The PDK used here is ASAP7 with modified .lib files: the timing, capacitance and power values were changed, while the .lef, .gds and wire RC files are unchanged. All results below are for the modified .lib, and differ from what the original PDK gives.

### src/rtl/argo_chan_fifo_pkg.sv
// argo_chan_fifo_pkg: head-register state encoding shared by the channel FIFO
package argo_chan_fifo_pkg;
  // bit 1: head register holds an item, bit 0: a RAM read is in flight
  typedef enum logic [1:0] {
    HEAD_EMPTY  = 2'b00,
    HEAD_FETCH  = 2'b01,
    HEAD_VALID  = 2'b10,
    HEAD_REFILL = 2'b11
  } head_state_e;
endpackage

### src/rtl/argo_chan_fifo_ram.sv
// argo_fifo_ram: simple dual-port RAM, synchronous write, registered read
//   clk, we/waddr/wdata write port, re/raddr read port, rdata registered read data
module argo_fifo_ram #(
  parameter int ADDR_WIDTH = 3,
  parameter int DATA_WIDTH = 32
) (
  input  logic                  clk,
  input  logic                  we,
  input  logic [ADDR_WIDTH-1:0] waddr,
  input  logic [DATA_WIDTH-1:0] wdata,
  input  logic                  re,
  input  logic [ADDR_WIDTH-1:0] raddr,
  output logic [DATA_WIDTH-1:0] rdata
);
  logic [DATA_WIDTH-1:0] mem [1<<ADDR_WIDTH];
  always_ff @(posedge clk) begin
    if (we) mem[waddr] <= wdata;
    if (re) rdata <= mem[raddr];
  end
endmodule

### src/rtl/argo_chan_fifo.sv
// argo_chan_fifo: FWFT channel FIFO with valid/ready on both sides
//   clk, rst (async active-low), flush (sync clear)
//   wr_valid/wr_ready/wr_data producer side, rd_valid/rd_ready/rd_data consumer side
//   count occupancy, almost_full/almost_empty registered flags, fifo_id constant
module argo_chan_fifo
  import argo_chan_fifo_pkg::*;
#(
  parameter int ADDR_WIDTH    = 3,
  parameter int DATA_WIDTH    = 32,
  parameter int AFULL_THRESH  = (1 << ADDR_WIDTH) - 2,
  parameter int AEMPTY_THRESH = 1,
  parameter int FIFO_ID       = 7
) (
  input  logic                  clk,
  input  logic                  rst,
  input  logic                  flush,
  input  logic                  wr_valid,
  output logic                  wr_ready,
  input  logic [DATA_WIDTH-1:0] wr_data,
  output logic                  rd_valid,
  input  logic                  rd_ready,
  output logic [DATA_WIDTH-1:0] rd_data,
  output logic [ADDR_WIDTH:0]   count,
  output logic                  almost_full,
  output logic                  almost_empty,
  output logic [15:0]           fifo_id
);
  localparam int DEPTH = 1 << ADDR_WIDTH;
  localparam logic [ADDR_WIDTH:0] FULL = (ADDR_WIDTH+1)'(DEPTH);
  localparam logic [ADDR_WIDTH:0] AF   = (ADDR_WIDTH+1)'(AFULL_THRESH);
  localparam logic [ADDR_WIDTH:0] AE   = (ADDR_WIDTH+1)'(AEMPTY_THRESH);
  head_state_e st, st_next;
  logic live, head_v, fetch_v, move, issue, wr_fire, rd_fire;
  logic [ADDR_WIDTH-1:0] wptr, rptr;
  logic [ADDR_WIDTH:0] occ, count_next;
  logic [DATA_WIDTH-1:0] ram_q;
  assign fifo_id = 16'(FIFO_ID);
  argo_fifo_ram #(.ADDR_WIDTH(ADDR_WIDTH), .DATA_WIDTH(DATA_WIDTH)) u_ram (
    .clk(clk), .we(wr_fire), .waddr(wptr), .wdata(wr_data),
    .re(issue), .raddr(rptr), .rdata(ram_q)
  );
  // count covers RAM, the in-flight read and the head register; occ is the part already
  // pulled out of the RAM, so count > occ means unread items remain in storage
  always_comb begin
    head_v     = st[1];
    fetch_v    = st[0];
    rd_valid   = head_v;
    wr_ready   = live && count < FULL && !flush;
    wr_fire    = wr_valid && wr_ready;
    rd_fire    = head_v && rd_ready && !flush;
    occ        = (ADDR_WIDTH+1)'(head_v) + (ADDR_WIDTH+1)'(fetch_v);
    move       = !flush && fetch_v && (!head_v || rd_fire);
    issue      = !flush && count > occ && (!fetch_v || move);
    count_next = flush ? '0 : count + (ADDR_WIDTH+1)'(wr_fire) - (ADDR_WIDTH+1)'(rd_fire);
    st_next    = flush ? HEAD_EMPTY
                       : head_state_e'({move || (head_v && !rd_fire), issue || (fetch_v && !move)});
  end
  always_ff @(posedge clk or negedge rst) begin
    if (!rst) begin
      live         <= 1'b0;
      st           <= HEAD_EMPTY;
      wptr         <= '0;
      rptr         <= '0;
      count        <= '0;
      rd_data      <= '0;
      almost_full  <= 1'b0;
      almost_empty <= 1'b1;
    end else begin
      live         <= 1'b1;
      st           <= st_next;
      count        <= count_next;
      almost_full  <= count_next >= AF;
      almost_empty <= count_next <= AE;
      wptr         <= flush ? '0 : wptr + ADDR_WIDTH'(wr_fire);
      rptr         <= flush ? '0 : rptr + ADDR_WIDTH'(issue);
      if (move) rd_data <= ram_q;
    end
  end
endmodule
### config.mk
export PLATFORM = asap7
export DESIGN_NAME = argo_chan_fifo
export DESIGN_NICKNAME = d
export VERILOG_FILES = /design/src/rtl/argo_chan_fifo_pkg.sv /design/src/rtl/argo_chan_fifo_ram.sv /design/src/rtl/argo_chan_fifo.sv
export SDC_FILE = /design/constraint.sdc
export NUM_CORES = 1
export LEC_CHECK = 0
export BC_NLDM_LIB_FILES = /design/modified/asap7sc7p5t_AO_RVT_FF_nldm_211120.lib /design/modified/asap7sc7p5t_INVBUF_RVT_FF_nldm_220122.lib /design/modified/asap7sc7p5t_OA_RVT_FF_nldm_211120.lib /design/modified/asap7sc7p5t_SIMPLE_RVT_FF_nldm_211120.lib /design/modified/asap7sc7p5t_SEQ_RVT_FF_nldm_220123.lib
export BUFFER_PORTS_ARGS = -buffer_cell BUFx2_ASAP7_75t_R
export CAP_MARGIN = 40
export CORE_ASPECT_RATIO = 0.7
export CORE_UTILIZATION = 64
export CORNER = BC
export DETAILED_ROUTE_END_ITERATION = 10
export GPL_TIMING_DRIVEN = 0
export HOLD_SLACK_MARGIN = 15.0
export PLACE_DENSITY = 0.85
export SYNTH_ARGS = -nofsm -noshare
export SYNTH_HDL_FRONTEND = slang
export SYNTH_SLANG_ARGS = --single-unit
export TNS_END_PERCENT = 50
### constraint.sdc
# times in ps, capacitances in fF
create_clock -name clk -period 761 [get_ports clk]
set_input_delay 152.2 -clock clk [delete_from_list [all_inputs] [get_ports clk]]
set_output_delay 152.2 -clock clk [all_outputs]
set_load 2 [all_outputs]
### asap7_excerpts/config.mk
# Excerpt of asap7/config.mk
# The design's config.mk overrides what is set with ?=.
export DONT_USE_CELLS          = *x1p*_ASAP7* *xp*_ASAP7*
export DONT_USE_CELLS          += SDF* ICG*
export IO_PLACER_H             ?= M4
export IO_PLACER_V             ?= M5
export PLACE_DENSITY ?= 0.60
export MIN_ROUTING_LAYER       ?= M2
export MIN_CLK_ROUTING_LAYER   ?= M4
export MAX_ROUTING_LAYER       ?= M7
### asap7_excerpts/tech.lef
# Excerpt of asap7/lef/asap7_tech_1x_201209.lef
LAYER M1
  TYPE ROUTING ;
  DIRECTION VERTICAL ;
  PITCH 0.036 ;
  WIDTH 0.018 ;
END M1
LAYER M2
  TYPE ROUTING ;
  DIRECTION HORIZONTAL ;
  WIDTH 0.018 ;
  PITCH 0.045 0.036 ;
END M2
LAYER M3
  TYPE ROUTING ;
  DIRECTION VERTICAL ;
  PITCH 0.036 ;
  WIDTH 0.018 ;
END M3
LAYER M4
  TYPE ROUTING ;
  DIRECTION HORIZONTAL ;
  PITCH 0.048 ;
  WIDTH 0.024 ;
END M4
LAYER M5
  TYPE ROUTING ;
  DIRECTION VERTICAL ;
  PITCH 0.048 ;
  WIDTH 0.024 ;
END M5
LAYER M6
  TYPE ROUTING ;
  DIRECTION HORIZONTAL ;
  PITCH 0.064 ;
  WIDTH 0.032 ;
END M6
LAYER M7
  TYPE ROUTING ;
  DIRECTION VERTICAL ;
  PITCH 0.064 ;
  WIDTH 0.032 ;
  TYPE ROUTING ;
  DIRECTION VERTICAL ;
END M7
# Excerpt of asap7/lef/asap7sc7p5t_28_R_1x_220121a.lef
SITE asap7sc7p5t
  CLASS CORE ;
  SIZE 0.054 BY 0.270 ;
END asap7sc7p5t
### asap7_excerpts/setRC.tcl
# Excerpt of asap7/setRC.tcl
# Resistance in kohm and capacitance in fF, per um of wire. Final timing uses extracted values instead.
set_layer_rc -layer M2 -resistance 4.62311E-02 -capacitance 1.84542E-01
set_layer_rc -layer M3 -resistance 3.63251E-02 -capacitance 1.53955E-01
set_layer_rc -layer M4 -resistance 2.03083E-02 -capacitance 1.89434E-01
set_layer_rc -layer M5 -resistance 1.93005E-02 -capacitance 1.71593E-01
set_layer_rc -layer M6 -resistance 1.18619E-02 -capacitance 1.76146E-01
set_layer_rc -layer M7 -resistance 1.25311E-02 -capacitance 1.47030E-01
set_wire_rc -signal -resistance 3.23151E-02 -capacitance 1.73323E-01
set_wire_rc -clock -resistance 5.13971E-02 -capacitance 1.44549E-01
### asap7_excerpts/modified/cells.lib
/* Modified .lib (not the original ASAP7 values) */
/* Excerpt of the modified library that the flow read. Cells: for some kinds of gate, the type with
   the most total area after synthesis (run 1). Some cells of the worst setup path after layout (run
   1) are included. Some of that path's arcs have their delay table, with only the index points near
   the path's slews and loads. Further tables are examples, with their first few index points only.
   Units and nominal conditions, the same in each file, are given once. Other cells, attributes and
   tables are omitted. */
/* /design/modified/asap7sc7p5t_AO_RVT_FF_nldm_211120.lib (modified) */
library (asap7sc7p5t_AO_RVT_FF_nldm_211120) {
  delay_model : table_lookup;
  capacitive_load_unit (1,ff);
  leakage_power_unit : "1pW";
  time_unit : "1ps";
  voltage_unit : "1V";
  input_threshold_pct_fall : 50;
  input_threshold_pct_rise : 50;
  nom_voltage : 0.77;
  output_threshold_pct_fall : 50;
  output_threshold_pct_rise : 50;
  slew_lower_threshold_pct_fall : 10;
  slew_lower_threshold_pct_rise : 10;
  slew_upper_threshold_pct_fall : 90;
  slew_upper_threshold_pct_rise : 90;
  lu_table_template (delay_template_7x7_x1) {
    variable_1 : input_net_transition;
    variable_2 : total_output_net_capacitance;
  }
  power_lut_template (power_template_7x7_x1) {
    variable_1 : input_transition_time;
    variable_2 : total_output_net_capacitance;
  }
  cell (AO21x1_ASAP7_75t_R) {
    area : 0.08748;
    leakage_power () {
      value : 48.3889;
    }
    pin (Y) {
      direction : output;
      function : "(A1 * A2) + (B)";
      timing () {
        related_pin : "A1";
        timing_sense : positive_unate;
        timing_type : combinational;
        cell_rise (delay_template_7x7_x1) {
          index_1 ("5, 10, 20");
          index_2 ("0.72, 1.44, 2.88");
          values ( \
            "18.5813, 22.0092, 28.149", \
            "19.9044, 23.3378, 29.4695", \
            "22.0949, 25.5912, 31.7881" \
          );
        }
      }
      internal_power () {
        related_pin : "B";
        when : "(!A1 * !A2)";
        rise_power (power_template_7x7_x1) {
          index_1 ("5, 10, 20");
          index_2 ("0.72, 1.44");
          values ( \
            "0.127054, 0.133031", \
            "0.120954, 0.125872", \
            "0.117382, 0.12184" \
          );
        }
      }
    }
    pin (A1) {
      direction : input;
      capacitance : 0.75641;
      rise_capacitance : 0.75641;
      fall_capacitance : 0.746148;
    }
    pin (A2) {
      direction : input;
      capacitance : 0.773691;
      rise_capacitance : 0.773691;
      fall_capacitance : 0.773481;
    }
    pin (B) {
      direction : input;
      capacitance : 0.774045;
      rise_capacitance : 0.764718;
      fall_capacitance : 0.774045;
    }
  }
}
/* /design/modified/asap7sc7p5t_INVBUF_RVT_FF_nldm_220122.lib (modified) */
library (asap7sc7p5t_INVBUF_RVT_FF_nldm_211120) {
  lu_table_template (delay_template_7x7_x1) {
    variable_1 : input_net_transition;
    variable_2 : total_output_net_capacitance;
  }
  cell (BUFx2_ASAP7_75t_R) {
    area : 0.0729;
    leakage_power () {
      value : 71.3225;
    }
    pin (Y) {
      direction : output;
      function : "A";
      timing () {
        related_pin : "A";
        timing_sense : positive_unate;
        timing_type : combinational;
        cell_rise (delay_template_7x7_x1) {
          index_1 ("10, 20");
          index_2 ("1.44, 2.88, 5.76, 11.52, 23.04");
          values ( \
            "18.5437, 21.5197, 26.8133, 36.8219, 56.4953", \
            "22.0689, 25.0263, 30.3065, 40.3137, 60.001" \
          );
        }
        cell_fall (delay_template_7x7_x1) {
          index_1 ("5, 10");
          index_2 ("5.76, 11.52");
          values ( \
            "25.0531, 34.0083", \
            "27.1304, 36.0828" \
          );
        }
      }
    }
    pin (A) {
      direction : input;
      capacitance : 0.738614;
      rise_capacitance : 0.738614;
      fall_capacitance : 0.738184;
    }
  }
  cell (INVx1_ASAP7_75t_R) {
    area : 0.04374;
    leakage_power () {
      value : 29.0284;
    }
    pin (Y) {
      direction : output;
      function : "!A";
    }
    pin (A) {
      direction : input;
      capacitance : 0.806785;
      rise_capacitance : 0.80674;
      fall_capacitance : 0.806785;
    }
  }
  cell (INVx2_ASAP7_75t_R) {
    area : 0.05832;
    pin (Y) {
      direction : output;
      function : "!A";
      timing () {
        related_pin : "A";
        timing_sense : negative_unate;
        timing_type : combinational;
        cell_rise (delay_template_7x7_x1) {
          index_1 ("20, 40");
          index_2 ("1.44, 2.88");
          values ( \
            "9.4152, 12.8397", \
            "12.5149, 17.0443" \
          );
        }
      }
    }
    pin (A) {
      direction : input;
      capacitance : 1.55813;
      rise_capacitance : 1.557;
      fall_capacitance : 1.55813;
    }
  }
}
/* /design/modified/asap7sc7p5t_OA_RVT_FF_nldm_211120.lib (modified) */
library (asap7sc7p5t_OA_RVT_FF_nldm_211120) {
  lu_table_template (delay_template_7x7_x1) {
    variable_1 : input_net_transition;
    variable_2 : total_output_net_capacitance;
  }
  power_lut_template (power_template_7x7_x1) {
    variable_1 : input_transition_time;
    variable_2 : total_output_net_capacitance;
  }
  cell (OA211x2_ASAP7_75t_R) {
    area : 0.11664;
    leakage_power () {
      value : 88.9947;
    }
    pin (Y) {
      direction : output;
      function : "(A1 * B * C) + (A2 * B * C)";
      timing () {
        related_pin : "A1";
        timing_sense : positive_unate;
        timing_type : combinational;
        cell_rise (delay_template_7x7_x1) {
          index_1 ("5, 10, 20");
          index_2 ("1.44, 2.88");
          values ( \
            "22.2629, 25.58", \
            "23.8955, 27.1026", \
            "27.0389, 30.3239" \
          );
        }
      }
      internal_power () {
        related_pin : "C";
        when : "(!A1 * A2 * B)";
        rise_power (power_template_7x7_x1) {
          index_1 ("5, 10, 20");
          index_2 ("1.44, 2.88, 5.76");
          values ( \
            "0.316851, 0.325134, 0.337883", \
            "0.313913, 0.321915, 0.334774", \
            "0.310266, 0.317027, 0.32097" \
          );
        }
      }
    }
    pin (A1) {
      direction : input;
      capacitance : 0.487049;
      rise_capacitance : 0.482975;
      fall_capacitance : 0.487049;
    }
    pin (A2) {
      direction : input;
      capacitance : 0.513377;
      rise_capacitance : 0.51306;
      fall_capacitance : 0.513377;
    }
    pin (B) {
      direction : input;
      capacitance : 0.393315;
      rise_capacitance : 0.393315;
      fall_capacitance : 0.387262;
    }
    pin (C) {
      direction : input;
      capacitance : 0.402535;
      rise_capacitance : 0.402535;
      fall_capacitance : 0.395228;
    }
  }
}
/* /design/modified/asap7sc7p5t_SIMPLE_RVT_FF_nldm_211120.lib (modified) */
library (asap7sc7p5t_SIMPLE_RVT_FF_nldm_250407) {
  lu_table_template (delay_template_7x7) {
    variable_1 : input_net_transition;
    variable_2 : total_output_net_capacitance;
  }
  cell (AND3x1_ASAP7_75t_R) {
    area : 0.08748;
    pin (Y) {
      direction : output;
      function : "(A * B * C)";
      timing () {
        related_pin : "A";
        timing_sense : positive_unate;
        timing_type : combinational;
        cell_rise (delay_template_7x7) {
          index_1 ("20, 40, 80");
          index_2 ("0.72, 1.44, 2.88");
          values ( \
            "21.6328, 24.4724, 29.3305", \
            "25.3532, 28.2212, 33.2046", \
            "30.6228, 33.5203, 38.4512" \
          );
        }
      }
    }
    pin (A) {
      direction : input;
      capacitance : 0.79052;
      rise_capacitance : 0.789431;
      fall_capacitance : 0.79052;
    }
    pin (B) {
      direction : input;
      capacitance : 0.741061;
      rise_capacitance : 0.741061;
      fall_capacitance : 0.727544;
    }
    pin (C) {
      direction : input;
      capacitance : 0.780955;
      rise_capacitance : 0.780955;
      fall_capacitance : 0.766508;
    }
  }
  cell (AND4x1_ASAP7_75t_R) {
    area : 0.10206;
    cell_leakage_power : 48.6792;
    leakage_power () {
      value : 48.6792;
    }
    pin (Y) {
      direction : output;
      function : "(A * B * C * D)";
    }
    pin (A) {
      direction : input;
      capacitance : 0.795684;
      rise_capacitance : 0.794229;
      fall_capacitance : 0.795684;
    }
    pin (B) {
      direction : input;
      capacitance : 0.742769;
      rise_capacitance : 0.742769;
      fall_capacitance : 0.730012;
    }
    pin (C) {
      direction : input;
      capacitance : 0.740654;
      rise_capacitance : 0.740654;
      fall_capacitance : 0.726765;
    }
    pin (D) {
      direction : input;
      capacitance : 0.762368;
      rise_capacitance : 0.762368;
      fall_capacitance : 0.747596;
    }
  }
  cell (FAx1_ASAP7_75t_R) {
    area : 0.20412;
    cell_leakage_power : 101.801;
    leakage_power () {
      value : 101.801;
    }
    pin (CON) {
      direction : output;
      function : "(!A * !B) + (!A * !CI) + (!B * !CI)";
      timing () {
        related_pin : "A";
        timing_sense : negative_unate;
        timing_type : combinational;
        cell_rise (delay_template_7x7) {
          index_1 ("5, 10");
          index_2 ("0.72, 1.44");
          values ( \
            "14.4675, 18.3608", \
            "15.8624, 19.7688" \
          );
        }
      }
    }
    pin (SN) {
      direction : output;
      function : "(A * B * !CI) + (A * !B * CI) + (!A * B * CI) + (!A * !B * !CI)";
    }
    pin (A) {
      direction : input;
      capacitance : 2.65626;
      rise_capacitance : 2.65626;
      fall_capacitance : 2.65382;
    }
    pin (B) {
      direction : input;
      capacitance : 2.91457;
      rise_capacitance : 2.91032;
      fall_capacitance : 2.91457;
    }
    pin (CI) {
      direction : input;
      capacitance : 2.14668;
      rise_capacitance : 2.14375;
      fall_capacitance : 2.14668;
    }
  }
  cell (NAND2x1_ASAP7_75t_R) {
    area : 0.08748;
    cell_leakage_power : 73.753;
    leakage_power () {
      value : 73.753;
    }
    pin (Y) {
      direction : output;
      function : "(!A) + (!B)";
      timing () {
        related_pin : "A";
        timing_sense : negative_unate;
        timing_type : combinational;
        cell_rise (delay_template_7x7) {
          index_1 ("5, 10");
          index_2 ("0.72, 1.44, 2.88");
          values ( \
            "7.83249, 9.85477, 13.7858", \
            "9.48792, 11.5223, 15.4801" \
          );
        }
      }
    }
    pin (A) {
      direction : input;
      capacitance : 1.49978;
      rise_capacitance : 1.49978;
      fall_capacitance : 1.45298;
    }
    pin (B) {
      direction : input;
      capacitance : 1.50196;
      rise_capacitance : 1.49973;
      fall_capacitance : 1.50196;
    }
  }
  cell (NOR2x1_ASAP7_75t_R) {
    area : 0.08748;
    cell_leakage_power : 43.5793;
    leakage_power () {
      value : 43.5793;
    }
    pin (Y) {
      direction : output;
      function : "(!A * !B)";
      timing () {
        related_pin : "A";
        timing_sense : negative_unate;
        timing_type : combinational;
        cell_rise (delay_template_7x7) {
          index_1 ("5, 10, 20");
          index_2 ("0.72, 1.44");
          values ( \
            "9.06105, 11.5838", \
            "10.6886, 13.2919", \
            "12.7854, 15.8892" \
          );
        }
      }
    }
    pin (A) {
      direction : input;
      capacitance : 1.01318;
      rise_capacitance : 0.979058;
      fall_capacitance : 1.01318;
    }
    pin (B) {
      direction : input;
      capacitance : 1.0269;
      rise_capacitance : 1.0269;
      fall_capacitance : 1.02507;
    }
  }
  cell (OR3x1_ASAP7_75t_R) {
    area : 0.08748;
    cell_leakage_power : 64.798;
    leakage_power () {
      value : 64.798;
    }
    pin (Y) {
      direction : output;
      function : "(A) + (B) + (C)";
      timing () {
        related_pin : "A";
        timing_sense : positive_unate;
        timing_type : combinational;
        cell_rise (delay_template_7x7) {
          index_1 ("5, 10, 20");
          index_2 ("0.72, 1.44");
          values ( \
            "8.98698, 10.8595", \
            "10.253, 12.1279", \
            "11.9822, 13.8841" \
          );
        }
      }
    }
    pin (A) {
      direction : input;
      capacitance : 0.634084;
      rise_capacitance : 0.634084;
      fall_capacitance : 0.632893;
    }
    pin (B) {
      direction : input;
      capacitance : 0.594791;
      rise_capacitance : 0.583416;
      fall_capacitance : 0.594791;
    }
    pin (C) {
      direction : input;
      capacitance : 0.62688;
      rise_capacitance : 0.614168;
      fall_capacitance : 0.62688;
    }
  }
  cell (TIEHIx1_ASAP7_75t_R) {
    area : 0.04374;
    cell_leakage_power : 0.934034;
    leakage_power () {
      value : 0.934034;
    }
    pin (H) {
      direction : output;
      function : "1";
    }
  }
  cell (XNOR2x2_ASAP7_75t_R) {
    area : 0.16038;
    cell_leakage_power : 104.968;
    leakage_power () {
      value : 104.968;
    }
    pin (Y) {
      direction : output;
      function : "(A * B) + (!A * !B)";
      timing () {
        related_pin : "A";
        timing_sense : non_unate;
        timing_type : combinational;
        cell_rise (delay_template_7x7) {
          index_1 ("5, 10");
          index_2 ("1.44, 2.88, 5.76");
          values ( \
            "21.5647, 23.9228, 28.1564", \
            "22.7663, 25.13, 29.3594" \
          );
        }
      }
    }
    pin (A) {
      direction : input;
      capacitance : 1.09306;
      rise_capacitance : 1.08659;
      fall_capacitance : 1.09306;
    }
    pin (B) {
      direction : input;
      capacitance : 1.02448;
      rise_capacitance : 1.02448;
      fall_capacitance : 0.927399;
    }
  }
}
/* /design/modified/asap7sc7p5t_SEQ_RVT_FF_nldm_220123.lib (modified) */
library (asap7sc7p5t_SEQ_RVT_FF_nldm_220123) {
  lu_table_template (delay_template_7x7) {
    variable_1 : input_net_transition;
    variable_2 : total_output_net_capacitance;
  }
  power_lut_template (passive_power_template_7x1) {
    variable_1 : input_transition_time;
  }
  cell (DFFHQNx1_ASAP7_75t_R) {
    area : 0.2916;
    leakage_power () {
      value : 114.53;
    }
    pin (QN) {
      direction : output;
      function : "IQN";
      timing () {
        related_pin : "CLK";
        timing_sense : non_unate;
        timing_type : rising_edge;
        cell_rise (delay_template_7x7) {
          index_1 ("5, 10");
          index_2 ("0.72, 1.44");
          values ( \
            "31.7296, 34.861", \
            "33.2081, 36.3021" \
          );
        }
      }
    }
    pin (CLK) {
      direction : input;
      capacitance : 0.610752;
      rise_capacitance : 0.605415;
      fall_capacitance : 0.610752;
      internal_power () {
        when : "(!D * !QN)";
        fall_power (passive_power_template_7x1) {
          index_1 ("5, 10, 20");
          values ( \
            "1.2044, 1.19468, 1.18602" \
          );
        }
      }
    }
    pin (D) {
      direction : input;
      capacitance : 0.726979;
      rise_capacitance : 0.726979;
      fall_capacitance : 0.72453;
    }
    ff (IQN,IQNN) {
      clocked_on : "CLK";
      next_state : "!D";
    }
  }
}
Results with the modified .lib:
The excerpt's cells in the synthesized netlist (run 1)
{ "synth_cells_by_type": {"columns": ["cell_type", "n", "area_um2"], "rows": [
  ["DFFHQNx1", 288, 83.981],
  ["AO21x1", 294, 25.719],
  ["OA211x2", 129, 15.047],
  ["NAND2x1", 169, 14.784],
  ["NOR2x1", 169, 14.784],
  ["AND4x1", 99, 10.104],
  ["INVx1", 206, 9.010],
  ["BUFx2", 91, 6.634],
  ["OR3x1", 66, 5.774],
  ["XNOR2x2", 6, 0.962],
  ["AND3x1", 7, 0.612],
  ["INVx2", 5, 0.292],
  ["FAx1", 1, 0.204],
  ["TIEHIx1", 1, 0.044],
  ["other types (18)", 203, 35.167],
  ["total", 1734, 223.118]
]} }

Cell delays on the worst setup path of the routed design (run 1)
With extracted wires. A load is pins plus wire; the timer also models wire resistance, so a delay can differ from the table's value at that load.
{ "layout_path_start": {"path_type": "input port to output port", "port_arrival_ps": 152.2} }
{ "layout_arcs": {"columns": ["cell_type", "arc", "edge_in_out", "input_wire_delay_ps", "input_slew_ps", "load_cap_fF", "arc_delay_ps"], "rows": [
  ["BUFx2", "A to Y", "fall to fall", 0.1, 0.2, 6.75, 24.2],
  ["INVx2", "A to Y", "fall to rise", 0.6, 26.9, 2.09, 12.1],
  ["BUFx2", "A to Y", "rise to rise", 0.2, 14.8, 11.15, 36.2],
  ["AND3x1", "A to Y", "rise to rise", 0.9, 49.9, 0.83, 27.1],
  ["BUFx2", "A to Y", "rise to rise", 0.1, 11.3, 2.19, 20.5]
]} }
{ "layout_path_end": {"arrival_ps": 274.2, "t_required_ps": 608.8, "path_slack_ps": 334.6} }

Results with the modified .lib:
==> results.toml, run 1 <==
[hold_path]
hold_path_class = "flop to flop"

[critical_path]
r2r_slack_ps = 440
critPathCapture = "wr_ready"
crit_fanout = 10
startpoint_type = "primary input"
worstSetupPathType = "primary input to primary output"
reg2reg_from = "count[3]$_DFF_PN0_"
cp.arrival_ps = 274
reg2reg_to = "almost_empty$_DFF_PN1_"
crit_start = "flush"
end_kind = "primary output"
cp_data_required_time_ps = 609
reg2reg_depth = 9

[grt]
grt_usage_pct = 14.0
grt_pass1_wl_um = 7540
overflow = 0
grt_pass1_vias = 13900
grt_max_degree = 48

[cells_and_area]
fin_nets = 1928
synthToLayoutAreaGrowth_pct = 7.97
drive_gt1_share_pct = 25.2
n_antenna_cell = 0

[floorplan]
dieArea_um2 = 428
row_count = 57
start_util_pct = 65.2
die_x_um = 24.3
die_h_um = 17.6
fp.coreArea_um2 = 342
io_pins = 93

[yosys]
synth-seq-cells = 335
synth.top_cell.area_share_pct = 37.6
synth_most_common_cell = "AO21x1"
synth_area_um2 = 223
synth_seq_area_share_pct = 45.6
syn_inst = 1734
post-synth-top-area-cell = "DFFHQNx1"
synth.avg_cell_area_um2 = 0.129
synth.distinct_cells = 32
ys_warn_count = 1
synthFlopType = "DFFHQNx1"
synth_area_leaders = "DFFHQNx1, AO21x1, DFFASRHQNx1, OA211x2, NAND2x1"
yosys-top-cells-count = "AO21x1, DFFHQNx1, INVx1"
synthArstFlopShare_pct = 14.0

[run_status]
status = "complete, no violations"

[clock_tree]
root_buffer = "BUFx8"
clock-sinks = 335
postCtsSetupBuffers = 0
clkTransAtPathRegs_ps = 36
cts_tree = "built"
cts_buffer_depth = 3
cts_resized = 0
clk_latency_ps = 95
h-tree-depth = 1
numCtsBuffers = 15
cts.hold.buffers_added = 0

[timing]
rsz0062_at_grt = "no"
skew_ps = 11.7
slew_headroom_pct = 65.7
min_period_ps = 426
tns_ps = 0
worst_pin_slew_ps = 110
final-hold-violation-count = 0
maxSlewViolCount = 0
fin_crit_sh_pct = 56.0
max_freq_ghz = 2.35
hold_ws_ps = 39.5
setup_viol = 0

[placement]
hpwl_um = 3690
place.gp.congestion = 0.622
io_buffers = 76

[routing]
vias = 16200
drt_iter0_markers = 382
viasPerCell = 8.03
drtAntennaViolNets = 0
wl_per_cell_um = 2.51
drtPass1Iterations = 7
drc = 0
wl_um = 5050

[power_and_ir_drop]
power_w = 0.00313
ir_drop_mv = 3.71
p_leak_nw = 126
p_per_area_mw_per_mm2 = 13000

[run]
maxCapViolations = 0
-- final cells by class --
type / instances / area, um^2
tie: 64 / 2.80
timing repair buffer: 77 / 5.86
clock buffer: 19 / 5.09
tap: 114 / 3.32
inverter: 211 / 9.30
fill: 1692 / 102
multi-input combinational: 1028 / 97.2
clock inverter: 7 / 0.787
sequential: 335 / 102
buffer: 158 / 14.8
-- flip-flops by register name (all words and copies together), names as in the netlist --
register	flops
almost_full	1
u_ram.rdata	32
u_ram.mem	256
wptr	3
almost_empty	1
count	4
rd_data	32
st	2
live	1
rptr	3
-- worst max-delay path: stages --
cell,delay [ps]
BUFx2,24
INVx2,12
BUFx2,36
AND3x1,27
BUFx2,20
-- kinds of logic after synthesis --
| logic type | synth area share, % |
|---|---|
| simple gates | 21.4 |
| compound gates | 21.6 |
| buf+inv | 10.8 |
| flops | 45.6 |
| xor+xnor | 0.431 |
| other cells | 0.0392 |
| fa+ha+maj | 0.0915 |
-- worst min-delay path by stage --
stage                                   end                      start  slack, ps  cells after the start
CTS                 rd_data[15]$_DFFE_PN0P_  u_ram.rdata[15]$_DFFE_PP_         45                      2
floorplan            rd_data[0]$_DFFE_PN0P_   u_ram.rdata[0]$_DFFE_PP_         48                      2
global placement    rd_data[21]$_DFFE_PN0P_  u_ram.rdata[21]$_DFFE_PP_         49                      2
global route         rd_data[1]$_DFFE_PN0P_   u_ram.rdata[1]$_DFFE_PP_         44                      2
detailed placement  rd_data[17]$_DFFE_PN0P_  u_ram.rdata[17]$_DFFE_PP_         49                      2
finish              rd_data[15]$_DFFE_PN0P_  u_ram.rdata[15]$_DFFE_PP_         39                      2
-- power by group --
| part | total, W | leakage (nW) | switching (W) | internal [W] |
|---|---|---|---|---|
| sequential | 0.00160 | 35.6 | 0.0000956 | 0.00150 |
| clock | 0.000560 | 4.53 | 0.000260 | 0.000300 |
| combinational | 0.000969 | 85.4 | 0.000439 | 0.000530 |
| total | 0.00313 | 126 | 0.000795 | 0.00233 |
-- metrics by stage --
stage               util (%)  setup slack (ps)  area, um^2  std cells
finish                  70.4               335         241       2013
floorplan                  -               365         226       1796
global placement        68.5               319         235       1986
detailed placement      68.5               316         235       1986
global route            70.4               332         241       2013
CTS                     70.3               337         241       2012
-- per-layer routing --
layer,wire length (um),track usage (%),vias to the layer above
M4,939,4.78,128
M3,2150,25.3,1449
M1,-,-,5995
M6,8,0,0
M5,95,1.80,8
M7,0,0,-
M2,1860,36.8,8590
-- placed cells by master, fill, tap and decap left out, drive strengths merged --
master     netlist  final
AO21           295    295
DFFHQN         288    288
BUF            158    254
INV            211    217
NOR2           170    170
NAND2          169    169
OA211          129    129
AND4           100    100
OR3             66     66
OA21            66     66
TIEHI            1     51
DFFASRHQN       47     47
TIELO            1     13
AND3             7      7
XNOR2            6      6
OR4              5      5
AND2             4      4
OR2              4      4
AOI21            2      2
AO31             1      1
AO32             1      1
OAI21            1      1
NAND3            1      1
FA               1      1
CKINVDC          0      1
No activity file was read; power rests on OpenSTA's default activity.
==> run 2: changes to the inputs <==
Settings changed: CORE_UTILIZATION 64 to 55, PLACE_DENSITY 0.85 to 0.78.
Clock period 761 ps to 380 ps, I/O delays scaled along.
Results with the modified .lib:
==> results.toml, run 2 (synthesized netlist as in run 1, its figures left out) <==
[routing]
drtPass1Iterations = 4
drt_iter0_markers = 381
m3_length_um = 2190
wl_m2_um = 2000
drtAntennaViolNets = 0
wl_per_cell_um = 2.58
wl_m4_um = 930
drc = 0
wl_um = 5230
viasPerCell = 7.91
vias = 16000

[timing]
tns_ps = 0
maxSlewViolCount = 0
min_period_ps = 320
final-hold-violation-count = 0
max_freq_ghz = 3.12
setup_ws_ps = 59.8
worst_pin_slew_ps = 105
slew_headroom_pct = 67.3
rsz0062_at_grt = "no"
skew_ps = 10.6
fin_crit_sh_pct = 84.3
setup_viol = 0

[grt]
grt_max_degree = 48
grt_usage_pct = 12.5
grt_pass1_vias = 14000
grt_pass1_wl_um = 7810
overflow = 0

[critical_path]
crit_fanout = 10
worstSetupPathType = "flop to flop"
end_kind = "flop"
cp.arrival_ps = 404
startpoint_type = "flop"
cp_data_required_time_ps = 464

[cells_and_area]
drive_gt1_share_pct = 25.5
top_register = "u_ram.mem"
layout_common_cells = "AO21x1, DFFHQNx1, INVx1, BUFx2"
fin_nets = 1935
top_regs = "u_ram.mem (256), rd_data (32), u_ram.rdata (32)"
largest_reg_flops = 256
fin_area_um2 = 242
synthToLayoutAreaGrowth_pct = 8.33
n_antenna_cell = 0
final_common_cell = "AO21x1"
layoutNonFillerInstCount = 2029

[floorplan]
row_count = 62
fp.coreArea_um2 = 402
start_util_pct = 55.5
io_pins = 93
die_h_um = 18.9
die_x_um = 26.1
dieArea_um2 = 492

[power_and_ir_drop]
power_w = 0.00627
p_per_area_mw_per_mm2 = 25900
ir_drop_mv = 8.30
p_leak_nw = 126

[placement]
place.gp.congestion = 0.619
hpwl_um = 3750
dp_slack_ps = 11.0
dpl_cell_area_um2 = 235
io_buffers = 76
dp_cells = 1996

[run_status]
status = "complete, no violations"

[clock_tree]
cts_resized = 0
clock-sinks = 335
clkTransAtPathRegs_ps = 23
cts_buffer_depth = 3
numCtsBuffers = 15
root_buffer = "BUFx8"
cts_tree = "built"
clk_latency_ps = 94
h-tree-depth = 1

[run]
maxCapViolations = 0

[hold_path]
hold_path_class = "primary input to flop"
==> run 2: changes by cell type in the layout (fill, tap and decap cells not counted), sizes merged <==
cell	delta
INV	-2
BUF	+8
==> run 2: final cells by class <==
cell class	instances	area (um^2)
plain buffers	158	14.8
clock buffers	20	5.28
tie cells	64	2.80
clock inverters	5	0.612
flip-flops and latches	335	102
multi-input cells	1028	97.2
repair buffers	84	6.37
fillers	2100	161
inverters	211	9.30
well taps	124	3.62
==> run 2: repair_timing <==
item	in CTS	in global routing
setup buffers	0	0
hold buffers	3	4
endpoints found under the hold margin	3	20
setup endpoints to repair	0	0
==> run 2: critical path, cell delays in order (launching register included) <==
cell	delay, ps
DFFASRHQNx1	59
AND4x2	46
BUFx3	37
XNOR2x2	29
NOR2x1	15
FAx1	23
XNOR2x2	31
XNOR2x2	23
AO21x1	22
AND3x1	20
==> run 2: per-stage QoR <==
step,utilization [%],hold WS (ps)
after detailed placement,58.4,48.7
after floorplan,-,47.8
after CTS,59.9,15.2
final,60.1,17.1
after global routing,60.1,15.0
after global placement,58.4,48.8
==> run 2: per-layer routing <==
layer  global-route usage (%)  part of all wire [%]
M4                       4.74                    18
M2                       33.3                    38
M5                       1.74                   2.0
M3                       22.0                    42
M7                          0                     0
M6                          0                 0.038
==> run 2: report_power, final <==
| part | switching (W) | internal [W] | leakage (nW) | total (W) |
|---|---|---|---|---|
| Combinational | 0.000877 | 0.00106 | 85.7 | 0.00194 |
| Sequential | 0.000190 | 0.00301 | 35.6 | 0.00320 |
| Clock | 0.000522 | 0.000610 | 4.57 | 0.00113 |
==> run 2: final timing paths <==
| check | start | to | slack [ps] | depth (start not counted) |
|---|---|---|---|---|
| min in group asynchronous | rst | rd_data[25]$_DFFE_PN0P_ | 19 | 2 |
| max reg2reg | count[3]$_DFF_PN0_ | almost_empty$_DFF_PN1_ | 60 | 9 |
| max in group asynchronous | rst | rd_data[2]$_DFFE_PN0P_ | 282 | 3 |
| min | wr_data[27] | u_ram.mem[6][27]$_DFFE_PP_ | 17 | 2 |
| min reg2reg | u_ram.rdata[18]$_DFFE_PP_ | rd_data[18]$_DFFE_PN0P_ | 44 | 2 |
| max | count[3]$_DFF_PN0_ | almost_empty$_DFF_PN1_ | 60 | 9 |
==> run 3: changes to the inputs <==
Settings changed: ABC_AREA set to 1.
Clock period 380 ps to 260 ps, I/O delays scaled along.
Results with the modified .lib:
==> results.toml, run 3 <==
[run_status]
status = "finished, violations left"
violations = "negative setup slack"

[critical_path]
reg2reg_to = "u_ram.mem[6][23]$_DFFE_PP_"
reg2reg_from = "count[3]$_DFF_PN0_"
reg2reg_depth = 8
slowest_delay_ps = 55
crit_start = "count[3]$_DFF_PN0_"
crit_fanout = 11
worstSetupPathType = "flop to flop"
crit_slowest_cell = "DFFASRHQNx1"
r2r_slack_ps = -15
cp_data_required_time_ps = 340
end_kind = "flop"
worstPathCellList = "INVx2, OR4x2, BUFx3, OR4x1, BUFx6f, BUFx12f, NAND2x1, OA21x2"
cp.arrival_ps = 355
startpoint_type = "flop"

[grt]
grt_pass1_vias = 13400
grt_pass1_wl_um = 7440
grt_max_degree = 48
grt_usage_pct = 11.9
overflow = 0

[yosys]
synth.top_cell.area_share_pct = 37.8
synth-simple-area-share_pct = 17.3
synth_comb_area_leader = "compound AO/OA/AOI/OAI gates"
synth-seq-cells = 335
synthFlopType = "DFFHQNx1"
synth_seq_area_share_pct = 45.8
synth.avg_cell_area_um2 = 0.137
yosys-top-cells-count = "NAND2x1, DFFHQNx1, OA21x2"
ys_warn_count = 1
post-synth-top-area-cell = "DFFHQNx1"
synth.distinct_cells = 31
synthArstFlopShare_pct = 14.0
synth_most_common_cell = "NAND2x1"
synth_compound_area_share_pct = 29.5
synth_area_leaders = "DFFHQNx1, NAND2x1, OA21x2, DFFASRHQNx1, OAI21x1"
synthXorXnorAreaFrac_pct = 0.288
syn_inst = 1621
synth_area_um2 = 222
synthAdderAreaFrac_pct = 0.0918

[timing]
skew_ps = 9.69
setup_ws_ps = -15.5
min_period_ps = 275
fin_crit_sh_pct = 106
max_freq_ghz = 3.63
maxSlewViolCount = 0
rsz0062_at_grt = "yes"
final-hold-violation-count = 0
setup_viol = 36
tns_ps = -300
slew_headroom_pct = 63.7
worst_pin_slew_ps = 116

[clock_tree]
clkTransAtPathRegs_ps = 29
numCtsBuffers = 15
root_buffer = "BUFx8"
clk_latency_ps = 93
h-tree-depth = 1
cts_tree = "built"
cts_buffer_depth = 3
clock-sinks = 335

[routing]
wl_per_cell_um = 2.51
viasPerCell = 7.65
m3_length_um = 2260
drtPass1Iterations = 4
wl_um = 5030
drt_iter0_markers = 292
drtAntennaViolNets = 0
wl_m2_um = 2020
drc = 0
wl_m4_um = 632
vias = 15300

[cells_and_area]
layoutNonFillerInstCount = 2001
largest_reg_flops = 256
layout_common_cells = "NAND2x1, DFFHQNx1, BUFx2, OA21x2, AO21x1"
n_antenna_cell = 0
fin_util_pct = 62.1
final_common_cell = "NAND2x1"
synthToLayoutAreaGrowth_pct = 12.1
drive_gt1_share_pct = 34.5
top_regs = "u_ram.mem (256), rd_data (32), u_ram.rdata (32)"
fin_nets = 1906
top_register = "u_ram.mem"

[floorplan]
die_h_um = 18.8
dieArea_um2 = 490
die_x_um = 26.0
start_util_pct = 55.4
io_pins = 93
row_count = 62
fp.coreArea_um2 = 401

[power_and_ir_drop]
power_w = 0.00904
ir_drop_mv = 13.1
p_leak_nw = 131
p_per_area_mw_per_mm2 = 36300

[hold_path]
holdPathStages = 4
min_to = "u_ram.mem[6][9]$_DFFE_PP_"
min-delay-start = "wr_data[9]"
hold_path_class = "primary input to flop"

[run]
maxCapViolations = 0

[placement]
io_buffers = 76
hpwl_um = 3580
place.gp.congestion = 0.583
dp_cells = 1883
## run 3: cell count changes after synthesis, sizes merged, moves of 64 or more
cell and change:
OA21 +160, OAI21 +136, AO21 -135, NAND2 +132, NOR2 -128, OA211 -127, INV -125, AND4 -100
OR3 -66, AOI21 +64
## run 3: power breakdown
group          switching [W]  internal [W]  total [W]  leakage (nW)
Sequential          0.000340       0.00431    0.00465          33.9
Combinational        0.00138       0.00139    0.00276          92.9
Clock               0.000769      0.000854    0.00162          4.43
Total                0.00249       0.00655    0.00904           131
## run 3: critical path: cells and delay by family (launching register included)
kind                   cells  cell delay, ps
AND/OR/NAND/NOR            3              70
AO/OA/AOI/OAI              1              19
flip-flops                 1              55
buffers and inverters      4              98
## run 3: area by class of cell
cell class / count / area (um^2)
repair buffers: 170 / 13.3
well taps: 124 / 3.62
fillers: 2075 / 152
tie cells: 64 / 2.80
flip-flops and latches: 335 / 102
multi-input cells: 1061 / 105
clock inverters: 6 / 0.773
inverters: 86 / 3.86
plain buffers: 135 / 13.0
clock buffers: 20 / 5.00
## run 3: what timing repair did
item / CTS / global route
setup endpoints to repair: 21 / 211
pin swaps: 3 / 10
setup buffers: 5 / 10
hold endpoints to repair: 265 / 23
gates resized for setup: 10 / 39
gates cloned: 0 / 4
hold buffers: 69 / 5
## run 3: per-stage QoR
step | worst slack [ps] | cell area, um^2 | hold slack, ps
after floorplan | -20.4 | 225 | 27.8
after global placement | -64.7 | 234 | 33.7
after detailed placement | -69.6 | 234 | 34.1
after CTS | -17.1 | 246 | 15.7
after global routing | -23.4 | 249 | 18.5
final | -15.5 | 249 | 20.4
## run 3: cell families after synthesis
group | after synthesis
AO/OA/AOI/OAI | 623
XOR/XNOR | 4
adder cells (fa/ha/maj) | 1
buffers and inverters | 223
flip-flops | 335
other | 2
AND/OR/NAND/NOR | 433
## run 3: worst max path at each step
| stage | endpoint | slack (ps) |
|---|---|---|
| after detailed placement | almost_empty$_DFF_PN1_ | -70 |
| after CTS | almost_empty$_DFF_PN1_ | -17 |
| final | u_ram.mem[6][23]$_DFFE_PP_ | -15 |
| after floorplan | almost_empty$_DFF_PN1_ | -20 |
| after global routing | u_ram.mem[6][23]$_DFFE_PP_ | -23 |
| after global placement | almost_empty$_DFF_PN1_ | -65 |
## run 3: per-layer routing
layer / GRT usage (%) / vias to the layer above
M1: - / 5766
M2: 31.9 / 8418
M3: 22.3 / 1014
M4: 2.67 / 115
M5: 1.75 / 2
M6: 0 / 0
M7: 0 / -
